==> src/rtl/sort4_stream.sv <==
// rtl/sort4_stream.sv - serial-in/serial-out 4-word descending sorter, one compare-exchange per clock
// Optional SORT4_IDX_EN: carries a 2-bit arrival-index tag with every element and exposes it on out_idx.
module sort4_stream #(
    parameter int W = 4
) (
    input  logic         clk,
    input  logic         rst_n,
    input  logic         in_valid,
    output logic         in_ready,
    input  logic [W-1:0] in_data,
    output logic         out_valid,
    input  logic         out_ready,
    output logic [W-1:0] out_data,
    output logic         out_last,
    output logic         busy
`ifdef SORT4_IDX_EN
    ,
    output logic [1:0]   out_idx
`endif
);

    typedef enum logic [1:0] {
        ST_LOAD  = 2'd0,
        ST_SORT  = 2'd1,
        ST_DRAIN = 2'd2
    } state_t;

    state_t       state, state_nxt;
    logic [1:0]   cnt, cnt_nxt;
    logic [2:0]   step, step_nxt;
    logic [W-1:0] v [4];
    logic [W-1:0] v_nxt [4];
    logic [1:0]   ex_a, ex_b;
    logic         in_ready_nxt, out_valid_nxt, out_last_nxt, busy_nxt;
    logic [W-1:0] out_data_nxt;
`ifdef SORT4_IDX_EN
    logic [1:0]   tag [4];
    logic [1:0]   tag_nxt [4];
    logic [1:0]   out_idx_nxt;
`endif

    // Network order: (0,2) (1,3) (0,1) (2,3) (1,2)
    always_comb begin
        case (step)
            3'd0:    begin ex_a = 2'd0; ex_b = 2'd2; end
            3'd1:    begin ex_a = 2'd1; ex_b = 2'd3; end
            3'd2:    begin ex_a = 2'd0; ex_b = 2'd1; end
            3'd3:    begin ex_a = 2'd2; ex_b = 2'd3; end
            default: begin ex_a = 2'd1; ex_b = 2'd2; end
        endcase
    end

    always_ff @(posedge clk or negedge rst_n) begin
        if (!rst_n) begin
            state     <= ST_LOAD;
            cnt       <= 2'd0;
            step      <= 3'd0;
            in_ready  <= 1'b1;
            out_valid <= 1'b0;
            out_last  <= 1'b0;
            busy      <= 1'b0;
            out_data  <= '0;
            for (int i = 0; i < 4; i++) begin
                v[i] <= '0;
            end
`ifdef SORT4_IDX_EN
            out_idx <= 2'd0;
            for (int i = 0; i < 4; i++) begin
                tag[i] <= 2'd0;
            end
`endif
        end else begin
            state     <= state_nxt;
            cnt       <= cnt_nxt;
            step      <= step_nxt;
            in_ready  <= in_ready_nxt;
            out_valid <= out_valid_nxt;
            out_last  <= out_last_nxt;
            busy      <= busy_nxt;
            out_data  <= out_data_nxt;
            for (int i = 0; i < 4; i++) begin
                v[i] <= v_nxt[i];
            end
`ifdef SORT4_IDX_EN
            out_idx <= out_idx_nxt;
            for (int i = 0; i < 4; i++) begin
                tag[i] <= tag_nxt[i];
            end
`endif
        end
    end

    always_comb begin
        state_nxt = state;
        cnt_nxt   = cnt;
        step_nxt  = step;
        for (int i = 0; i < 4; i++) begin
            v_nxt[i] = v[i];
        end
`ifdef SORT4_IDX_EN
        for (int i = 0; i < 4; i++) begin
            tag_nxt[i] = tag[i];
        end
`endif
        case (state)
            ST_LOAD: begin
                if (in_valid && in_ready) begin
                    v_nxt[cnt] = in_data;
`ifdef SORT4_IDX_EN
                    tag_nxt[cnt] = cnt;
`endif
                    if (cnt == 2'd3) begin
                        state_nxt = ST_SORT;
                        step_nxt  = 3'd0;
                        cnt_nxt   = 2'd0;
                    end else begin
                        cnt_nxt = cnt + 2'd1;
                    end
                end
            end
            ST_SORT: begin
                // Strict compare keeps equal keys (and their tags) in place
                if (v[ex_a] < v[ex_b]) begin
                    v_nxt[ex_a] = v[ex_b];
                    v_nxt[ex_b] = v[ex_a];
`ifdef SORT4_IDX_EN
                    tag_nxt[ex_a] = tag[ex_b];
                    tag_nxt[ex_b] = tag[ex_a];
`endif
                end
                if (step == 3'd4) begin
                    state_nxt = ST_DRAIN;
                    step_nxt  = 3'd0;
                    cnt_nxt   = 2'd0;
                end else begin
                    step_nxt = step + 3'd1;
                end
            end
            ST_DRAIN: begin
                if (out_valid && out_ready) begin
                    if (cnt == 2'd3) begin
                        state_nxt = ST_LOAD;
                        cnt_nxt   = 2'd0;
                    end else begin
                        cnt_nxt = cnt + 2'd1;
                    end
                end
            end
            default: begin
                state_nxt = ST_LOAD;
                cnt_nxt   = 2'd0;
                step_nxt  = 3'd0;
            end
        endcase
    end

    // Outputs are decoded from next-state values and then flopped, so every port is a register
    always_comb begin
        in_ready_nxt  = (state_nxt == ST_LOAD);
        out_valid_nxt = (state_nxt == ST_DRAIN);
        busy_nxt      = (state_nxt != ST_LOAD);
        out_last_nxt  = (state_nxt == ST_DRAIN) && (cnt_nxt == 2'd3);
        out_data_nxt  = (state_nxt == ST_DRAIN) ? v_nxt[cnt_nxt] : '0;
`ifdef SORT4_IDX_EN
        out_idx_nxt   = (state_nxt == ST_DRAIN) ? tag_nxt[cnt_nxt] : 2'd0;
`endif
    end

endmodule

==> config.mk <==
export PLATFORM = asap7
export DESIGN_NAME = sort4_stream
export DESIGN_NICKNAME = d
export VERILOG_FILES = /design/src/rtl/sort4_stream.sv
export SDC_FILE = /design/constraint.sdc
export NUM_CORES = 1
export LEC_CHECK = 0
export BUFFER_PORTS_ARGS = -buffer_cell BUFx2_ASAP7_75t_R
export CORE_MARGIN = 2
export CORE_UTILIZATION = 45
export CORNER = TC
export CTS_BUF_LIST = BUFx4_ASAP7_75t_R BUFx8_ASAP7_75t_R
export DETAILED_ROUTE_END_ITERATION = 8
export PLACE_DENSITY = 0.63
export SLEW_MARGIN = 10
export SYNTH_ARGS = -nofsm -noshare
export SYNTH_HDL_FRONTEND = slang
export SYNTH_SLANG_ARGS = --single-unit
==> constraint.sdc <==
# times in ps, capacitances in fF
create_clock -name clk -period 510 [get_ports clk]
set_input_delay 25.5 -clock clk [delete_from_list [all_inputs] [get_ports clk]]
set_output_delay 25.5 -clock clk [all_outputs]
set_load 10 [all_outputs]
==> metrics.yaml, run 1 <==
outcome: "finished, final reports clean"
vias_per_cell: 7.69
fin_crit_ps: 448
synth-seq-cells: 30
netlist.area_leader.share: 0.290
setup_viol: 0
dpl.hpwl_um: 739
synth_comb_area_leader: "compound AO/OA/AOI/OAI gates"
worstReg2RegEnd: "out_data[1]$_DFF_PN0_"
rows: 34
postRouteAntennaNets: 0
relSlewSlack: 0.566
dr.pass1.iters: 4
cpMaxStageDelayCell: "DFFASRHQNx1"
cts_max_level: 2
yosys-top-cells-area: "DFFASRHQNx1, NAND2x1, AO21x1"
synth_cells: 314
worstMarginPinSlew_ps: 139
seq_area_frac_synth: 0.290
fin_skew_ps: 3.95
setup_tns_ps: 0
cts_buffers: 5
r2r_slack_ps: 62
groute.usage.overall: 0.0657
synthAdderAreaFrac: 0
grt_pass1_vias: 2862
synth_xor_area_frac: 0.0204
synth_area_per_cell_um2: 0.125
critPathTopFamily: "compound AO/OA/AOI/OAI gates"
cpPeakStageDelay_ps: 91
path_max_fanout: 17
grt_overflow_total: 0
worst_ep_arrival_time_ps: 499
crit_end: "out_data[1]$_DFF_PN0_"
syn-cell-area_um2: 39.3
layout-drive-gt1-share: 0.281
reg2reg_depth: 9
critPathCaptureType: "flop"
layout_common_cells: "INVx1, NAND2x1, DFFASRHQNx1, TIEHIx1, AO21x1"
core_um2: 85.3
io_pins: 16
r2r-start: "step[1]$_DFFE_PN0P_"
dieArea_um2: 178
grt_pass1_wl_um: 1510
critPathBufInv: 1
initial_core_util: 0.460
startpoint: "step[1]$_DFFE_PN0P_"
grt_max_degree: 31
synthSimpleGateAreaFrac: 0.296
drtIter0Drc: 104
cts_root_buffer: "BUFx4"
finalCritPeriodShare: 0.879
synth_top_area_cell: "DFFASRHQNx1"
worstPathRequired_ps: 561
via_count: 3261
globalplace.congestion: 0.623
cts.repair.resized: 0
cts_tree: "built"
slew_violations: 0
wirelength_um: 974
worst_path_most_repeated_cell: "OR4x1"
clkSinkCount: 30
min_path_type: "in -> async"
ys.warnings.count: 1
synth_cell_types: 40
wl_per_cell_um: 2.30
crit_chain: "BUFx3, OR4x1, OA211x2, OR3x1, NAND3x2, OA21x2, AOI211x1, OR4x1, AO33x2"
postCtsSetupBuffers: 0
grt_setup_unrepaired: "false"
fmax_mhz: 2230
cts_hold_buffers: 1
die_w_um: 13.3
critical_path_class: "reg -> reg"
area_growth_pct: 11.3
ys_dominant_reg_cell: "DFFASRHQNx1"
drv_cap: 0
ys_async_sr_fraction: 1.00
cts.reportedPaths.clkPinSlew_ps: 23
finalHoldViolations: 0
port_buffers: 15
clk_latency_ps: 57
antenna_cells: 0
worst-path-stages: 9
crit_path_start_kind: "flop"
fp.dieH_um: 13.3
synth-compound-area-share: 0.313
drc: 0
clockBufferDepth: 2
nets: 363
[final cells by class]
type / count / area [µm²]
clock buffer: 6 / 0.685
sequential: 30 / 11.4
inverter: 33 / 1.47
clock inverter: 2 / 0.146
fill: 455 / 41.6
tie: 30 / 1.31
tap: 68 / 1.98
multi-input combinational: 230 / 24.7
timing repair buffer: 25 / 2.01
[worst register-to-register path, stage delays in order, from the launching register on]
cell and delay, ps:
DFFASRHQNx1 91, BUFx3 41, OR4x1 34, OA211x2 44, OR3x1 44, NAND3x2 20, OA21x2 52, AOI211x1 39
OR4x1 40, AO33x2 39
[state kept, by name, summed over array words and instances, names as in the netlist, 2 cells and up]
name / flops
out_data: 4
cnt: 2
step: 3
v: 16
[per-layer routing]
layer	vias to the layer above	routed length (µm)	GRT usage
M1	1204	-	-
M2	1815	363	0.148
M3	212	496	0.137
M4	30	85	0.0140
M5	0	29	0.0166
M6	0	0	0
M7	-	0	0
[cells in the mapped netlist, types with 3 or more instances]
| master | number |
|---|---|
| AND2x2 | 12 |
| AND3x1 | 23 |
| AND4x1 | 8 |
| AO21x1 | 25 |
| AO221x1 | 8 |
| AO32x1 | 9 |
| AOI211x1 | 3 |
| AOI21x1 | 3 |
| BUFx2 | 15 |
| DFFASRHQNx1 | 30 |
| INVx1 | 31 |
| NAND2x1 | 31 |
| NOR2x1 | 8 |
| OA211x2 | 13 |
| OA21x2 | 11 |
| OA22x2 | 9 |
| OAI21x1 | 3 |
| OAI22x1 | 6 |
| OR2x2 | 6 |
| OR3x1 | 19 |
| OR4x1 | 10 |
| XNOR2x2 | 3 |
[through the flow]
step                 util  hold slack [ps]  area, µm²  cells  setup WS (ps)
finish              0.512             2.58       43.7    424           61.8
global route        0.512             6.72       43.7    424           47.4
CTS                 0.512             6.77       43.7    424           66.2
detailed placement  0.502             53.9       42.8    415           69.9
global placement    0.502             53.6       42.8    415           74.9
floorplan               -            -1.17       40.5    343            102
[worst min-delay path by stage]
stage / to / slack (ps) / depth (start not counted)
3_5_place_dp: out_last$_DFF_PN0_ / 54 / 1
2_1_floorplan: in_ready$_DFF_PN1_ / -1 / 0
5_1_grt: out_last$_DFF_PN0_ / 7 / 2
3_3_place_gp: out_last$_DFF_PN0_ / 54 / 1
4_1_cts: out_last$_DFF_PN0_ / 7 / 2
6_report: out_last$_DFF_PN0_ / 3 / 2
[cells by family (layout without fill, tap and decap cells)]
kind of cell | after synthesis | in the layout
AND/OR/NAND/NOR | 124 | 124
buffers and inverters | 53 | 66
flip-flops | 30 | 30
XOR/XNOR | 5 | 5
AO/OA/AOI/OAI | 101 | 101
other | 1 | 30
Power of run 1 is left out: the tool's default activity adds up to more than one toggle a clock period on the data nets, which glitch-free logic cannot reach.
==> run 2, diff against run 1 <==
--- a/config.mk
+++ b/config.mk
@@ -11,3 +11,3 @@
 export CORNER = TC
-export CTS_BUF_LIST = BUFx4_ASAP7_75t_R BUFx8_ASAP7_75t_R
+export CTS_BUF_LIST = BUFx2_ASAP7_75t_R BUFx4_ASAP7_75t_R BUFx8_ASAP7_75t_R
 export DETAILED_ROUTE_END_ITERATION = 8
==> constraint.sdc (replaced) <==
# times in ps, capacitances in fF
create_clock -name clk -period 520 [get_ports clk]
set_input_delay 78 -clock clk [delete_from_list [all_inputs] [get_ports clk]]
set_output_delay 78 -clock clk [all_outputs]
set_load 10 [all_outputs]
==> run 2 against run 1 <==
Clock skew grew 2.2 ps. Critical path type unchanged. Maximum frequency is 8.7% lower. Count of clock-buffer cells in the layout did not move. Via count increased by 2.7%. First-iteration DRC count increased by 22%. Register-to-register slack got worse by 33 ps. Final area shrank 1.4%. Flip-flop and latch count did not move. Worst hold slack gained 36 ps. Die area is the same.
==> metrics.yaml, run 2 (same netlist as run 1, synthesis figures left out) <==
critPathCaptureType: "flop"
dieArea_um2: 178  # unchanged
die_w_um: 13.3  # unchanged
port_buffers: 15  # unchanged
largest_reg_flops: 16  # unchanged
core_um2: 85.3  # unchanged
crit_chain: "INVx1, OA21x2, OAI22x1, AO21x2, NAND2x2, OA21x2, AOI211x1, OR4x1, AO33x2"
fin_skew_ps: 6.17  # +2.22 ps
antenna_cells: 0  # unchanged
drc: 0  # unchanged
cts.reportedPaths.clkPinSlew_ps: 34  # +11 ps
postRouteAntennaNets: 0  # unchanged
wl_per_cell_um: 2.35  # +2.4%
path_max_fanout: 17  # unchanged
via_count: 3348  # +2.7%
startpoint: "step[1]$_DFFE_PN0P_"
fmax_mhz: 2040  # -8.7%
grt_pass1_wl_um: 1510  # -0.40%
postCtsSetupBuffers: 0  # unchanged
grt_setup_unrepaired: "false"
slew_violations: 0  # unchanged
cts_tree: "built"
cpPeakStageDelay_ps: 112  # +21 ps
fp.dieH_um: 13.3  # unchanged
worst_ep_arrival_time_ps: 542  # +42 ps
min_path_type: "in -> async"
cts_hold_buffers: 0  # -1
rows: 34  # unchanged
top_regs: "v x16, out_data x4, step x3"
r2r-start: "step[1]$_DFFE_PN0P_"
clkSinkCount: 30  # unchanged
finalHoldViolations: 0  # unchanged
reg2reg_depth: 9  # unchanged
wl_m4_um: 98  # +15%
dpl.hpwl_um: 746  # +0.89%
dr.pass1.iters: 4  # unchanged
crit_path_start_kind: "flop"
initial_core_util: 0.460  # unchanged
worstMarginPinSlew_ps: 137  # -2.19 ps
fin_crit_ps: 491  # +42.9 ps
dp_worst_setup_slack_ps: 42.1  # -27.8 ps
grt_max_degree: 31  # unchanged
cts.repair.resized: 0  # unchanged
critPathTopFamily: "compound AO/OA/AOI/OAI gates"
critPathBufInv: 1  # unchanged
worst_path_most_repeated_cell: "OA21x2"
drv_cap: 0  # unchanged
worst-path-stages: 9  # unchanged
worstPathRequired_ps: 571  # +9 ps
wirelength_um: 986  # +1.2%
area_growth_pct: 9.65
clk_latency_ps: 55  # -2 ps
drtIter0Drc: 127  # +22%
vias_per_cell: 7.99  # +3.9%
globalplace.congestion: 0.611  # -1.9%
grt_overflow_total: 0  # unchanged
layout-drive-gt1-share: 0.271  # -0.0102
cts_max_level: 2  # unchanged
layout_common_cells: "INVx1, NAND2x1, DFFASRHQNx1, TIEHIx1, AO21x1"
setup_viol: 0  # unchanged
crit_end: "out_data[1]$_DFF_PN0_"
relSlewSlack: 0.573  # +0.00684
grt_pass1_vias: 2841  # -0.73%
cpMaxStageDelayCell: "DFFASRHQNx1"
io_pins: 16  # unchanged
r2r_slack_ps: 29  # -33 ps
nets: 358  # -1.4%
drt-m2-wl_um: 341  # -6.1%
finalCritPeriodShare: 0.944  # +0.0656
groute.usage.overall: 0.0651  # -0.000537
critical_path_class: "reg -> reg"
cts_root_buffer: "BUFx2"
setup_tns_ps: 0  # unchanged
worstReg2RegEnd: "out_data[1]$_DFF_PN0_"
outcome: "finished, final reports clean"
wl_m3_um: 519  # +4.6%
clockBufferDepth: 2  # unchanged
worst_slack_ps: 28.9  # -32.9 ps
regMostFlops: "v"
cts_buffers: 5  # unchanged
run 2: cell count changes in the layout (fill, tap and decap cells not counted), sizes merged:
cell  delta
BUF      -5
run 2: how the worst min path moves through the flow:
| stage | startpoint | endpoint | slack [ps] | depth (start not counted) |
|---|---|---|---|---|
| floorplan | rst_n | in_ready$_DFF_PN1_ | 51 | 0 |
| global placement | v[12]$_DFF_PN0_ | v[12]$_DFF_PN0_ | 87 | 2 |
| detailed placement | v[12]$_DFF_PN0_ | v[12]$_DFF_PN0_ | 86 | 2 |
| CTS | rst_n | out_data[3]$_DFF_PN0_ | 43 | 1 |
| global route | rst_n | out_last$_DFF_PN0_ | 40 | 1 |
| finish | rst_n | out_data[3]$_DFF_PN0_ | 38 | 1 |
run 2: per-stage QoR:
step                 util  area (µm²)  hold slack [ps]  cells
global route        0.505        43.1             40.2    419
detailed placement  0.497        42.4             85.9    411
global placement    0.497        42.4             86.7    411
finish              0.505        43.1             38.3    419
floorplan               -        40.5             51.3    343
CTS                 0.505        43.1             42.7    419
run 2: routing by layer:
| metal | part of all wire | global-route usage | vias to the layer above |
|---|---|---|---|
| M7 | 0 | 0 | - |
| M6 | 0 | 0 | 0 |
| M4 | 0.099 | 0.0120 | 29 |
| M5 | 0.026 | 0.0163 | 2 |
| M2 | 0.35 | 0.143 | 1858 |
| M3 | 0.53 | 0.141 | 265 |
| M1 | - | - | 1194 |
run 2: area by class of cell:
cell class,instances,area [µm²]
tie cells,30,1.31
clock buffers,6,0.539
multi-input cells,230,24.7
repair buffers,20,1.53
inverters,33,1.47
clock inverters,2,0.146
fillers,470,42.2
flip-flops and latches,30,11.4
well taps,68,1.98
Power of run 2 is left out for the same reason.
==> run 3, diff against run 2 <==
Settings changed: CORE_UTILIZATION 45 to 63, PLACE_DENSITY 0.63 to 0.83.
==> run 3 against run 2 <==
Flip-flop and latch count unchanged. Global-route usage increased by 1.8 points. Die area decreased by 21%. Non-clock buffer count increased by 3. Via count decreased by 0.15%. Sequential share of layout area increased by 0.054 points. Maximum frequency increased by 3.9%. Worst hold slack improved by 5.1 ps. Register-to-register slack improved by 19 ps. Largest cell class unchanged.
==> metrics.yaml, run 3 (same netlist as run 1, synthesis figures left out) <==
die_w_um: 11.9  # -11%
clockBufferDepth: 2  # unchanged
drtIter0Drc: 166  # +31%
wl_per_cell_um: 2.33  # -1.1%
drc: 0  # unchanged
top_regs: "v x16, out_data x4, step x3"
cts_root_buffer: "BUFx2"
setup_tns_ps: 0  # unchanged
initial_core_util: 0.663  # +0.203
dr.pass1.iters: 4  # unchanged
min_path_type: "in -> async"
wl_m4_um: 134  # +37%
worstPathRequired_ps: 570  # about the same
io_pins: 16  # unchanged
via_count: 3343  # -0.15%
wirelength_um: 954  # -3.2%
vias_per_cell: 8.15  # +2.0%
crit_path_start_kind: "flop"
clk_latency_ps: 54  # about the same
fillers: 326  # -31%
dpl.hpwl_um: 734  # -1.6%
clkSinkCount: 30  # unchanged
cts_max_level: 2  # unchanged
drt-m2-wl_um: 294  # -14%
grt_max_degree: 31  # unchanged
setup_viol: 0  # unchanged
r2r_slack_ps: 48  # +19 ps
postRouteAntennaNets: 0  # unchanged
worst_ep_arrival_time_ps: 523  # -19 ps
antenna_cells: 0  # unchanged
fin_skew_ps: 6.16  # -0.00992 ps
worstMarginPinSlew_ps: 134  # -3.05 ps
port_buffers: 15  # unchanged
grt_overflow_total: 0  # unchanged
layout-drive-gt1-share: 0.277  # +0.00618
r2r-start: "step[0]$_DFFE_PN0P_"
postCtsSetupBuffers: 0  # unchanged
relSlewSlack: 0.582  # +0.00954
nets: 361  # +0.84%
cts.repair.resized: 0  # unchanged
slew_violations: 0  # unchanged
crit_chain: "BUFx3, NAND2x1, AND2x2, OA211x2, OR3x1, NAND3x2, OA21x2, AOI211x1, OR4x1, AO33x2"
cts_tree: "built"
finalHoldViolations: 0  # unchanged
critPathCaptureType: "flop"
cts.reportedPaths.clkPinSlew_ps: 30  # -5 ps
finalCritPeriodShare: 0.909  # -0.0359
regMostFlops: "v"
cts_hold_buffers: 0  # unchanged
groute.usage.overall: 0.0826  # +0.0175
area_growth_pct: 9.43
worstReg2RegEnd: "out_data[1]$_DFF_PN0_"
dieArea_um2: 141  # -21%
wl_m3_um: 482  # -7.1%
cpPeakStageDelay_ps: 89  # -23 ps
drv_cap: 0  # unchanged
path_max_fanout: 17  # unchanged
fmax_mhz: 2120  # +3.9%
core_um2: 59.2  # -31%
grt_pass1_vias: 2842  # +0.035%
outcome: "finished, final reports clean"
rows: 28  # -18%
largest_reg_flops: 16  # unchanged
critical_path_class: "reg -> reg"
reg2reg_depth: 10  # +1
cts_buffers: 5  # unchanged
grt_setup_unrepaired: "false"
fp.dieH_um: 11.9  # -11%
grt_pass1_wl_um: 1460  # -3.1%
layout_common_cells: "INVx1, NAND2x1, DFFASRHQNx1, TIEHIx1, AO21x1"
fin_crit_ps: 472  # -18.6 ps
globalplace.congestion: 0.613  # +0.33%
cpMaxStageDelayCell: "DFFASRHQNx1"
## run 3: area by class of cell
cell class	instances	area, µm²	area share
tie cells	30	1.31	0.0305
repair buffers	23	1.79	0.0417
flip-flops and latches	30	11.4	0.265
multi-input cells	230	24.7	0.575
inverters	33	1.47	0.0343
well taps	56	1.63	0.0380
clock inverters	2	0.146	0.00339
clock buffers	6	0.539	0.0126
## run 3: metal layers
layer	GRT usage	part of all wire	up-vias
M2	0.183	0.31	1770
M7	0	0	-
M3	0.173	0.51	329
M1	-	-	1200
M4	0.0230	0.14	44
M5	0.0213	0.043	0
M6	0	0	0
## run 3: worst max-delay path: cells and delay by family (launching register included)
| kind | cells | cell delay (ps) |
|---|---|---|
| AOI/OAI and AO/OA | 4 | 172 |
| buffers and inverters | 1 | 44 |
| DFF | 1 | 89 |
| and+or+nand+nor | 5 | 163 |
## run 3: worst max-delay path by stage
| stage | endpoint | slack, ps | start |
|---|---|---|---|
| after global placement | out_data[1]$_DFF_PN0_ | 66 | step[0]$_DFFE_PN0P_ |
| after detailed placement | out_data[1]$_DFF_PN0_ | 57 | step[0]$_DFFE_PN0P_ |
| after floorplan | out_data[1]$_DFF_PN0_ | 112 | step[0]$_DFFE_PN0P_ |
| final | out_data[1]$_DFF_PN0_ | 48 | step[0]$_DFFE_PN0P_ |
| after CTS | out_data[1]$_DFF_PN0_ | 54 | step[0]$_DFFE_PN0P_ |
| after global routing | out_data[1]$_DFF_PN0_ | 32 | step[0]$_DFFE_PN0P_ |
## run 3: stage by stage
| step | hold slack (ps) | worst slack [ps] | utilization | instance area, µm² | instances |
|---|---|---|---|---|---|
| after detailed placement | 89.2 | 57.5 | 0.714 | 42.3 | 402 |
| after floorplan | 51.3 | 112 | - | 40.5 | 343 |
| after CTS | 44.2 | 54.0 | 0.726 | 43.0 | 410 |
| after global placement | 88.8 | 66.2 | 0.714 | 42.3 | 402 |
| final | 43.4 | 47.5 | 0.726 | 43.0 | 410 |
| after global routing | 43.8 | 32.1 | 0.726 | 43.0 | 410 |
Power of run 3 is left out for the same reason.
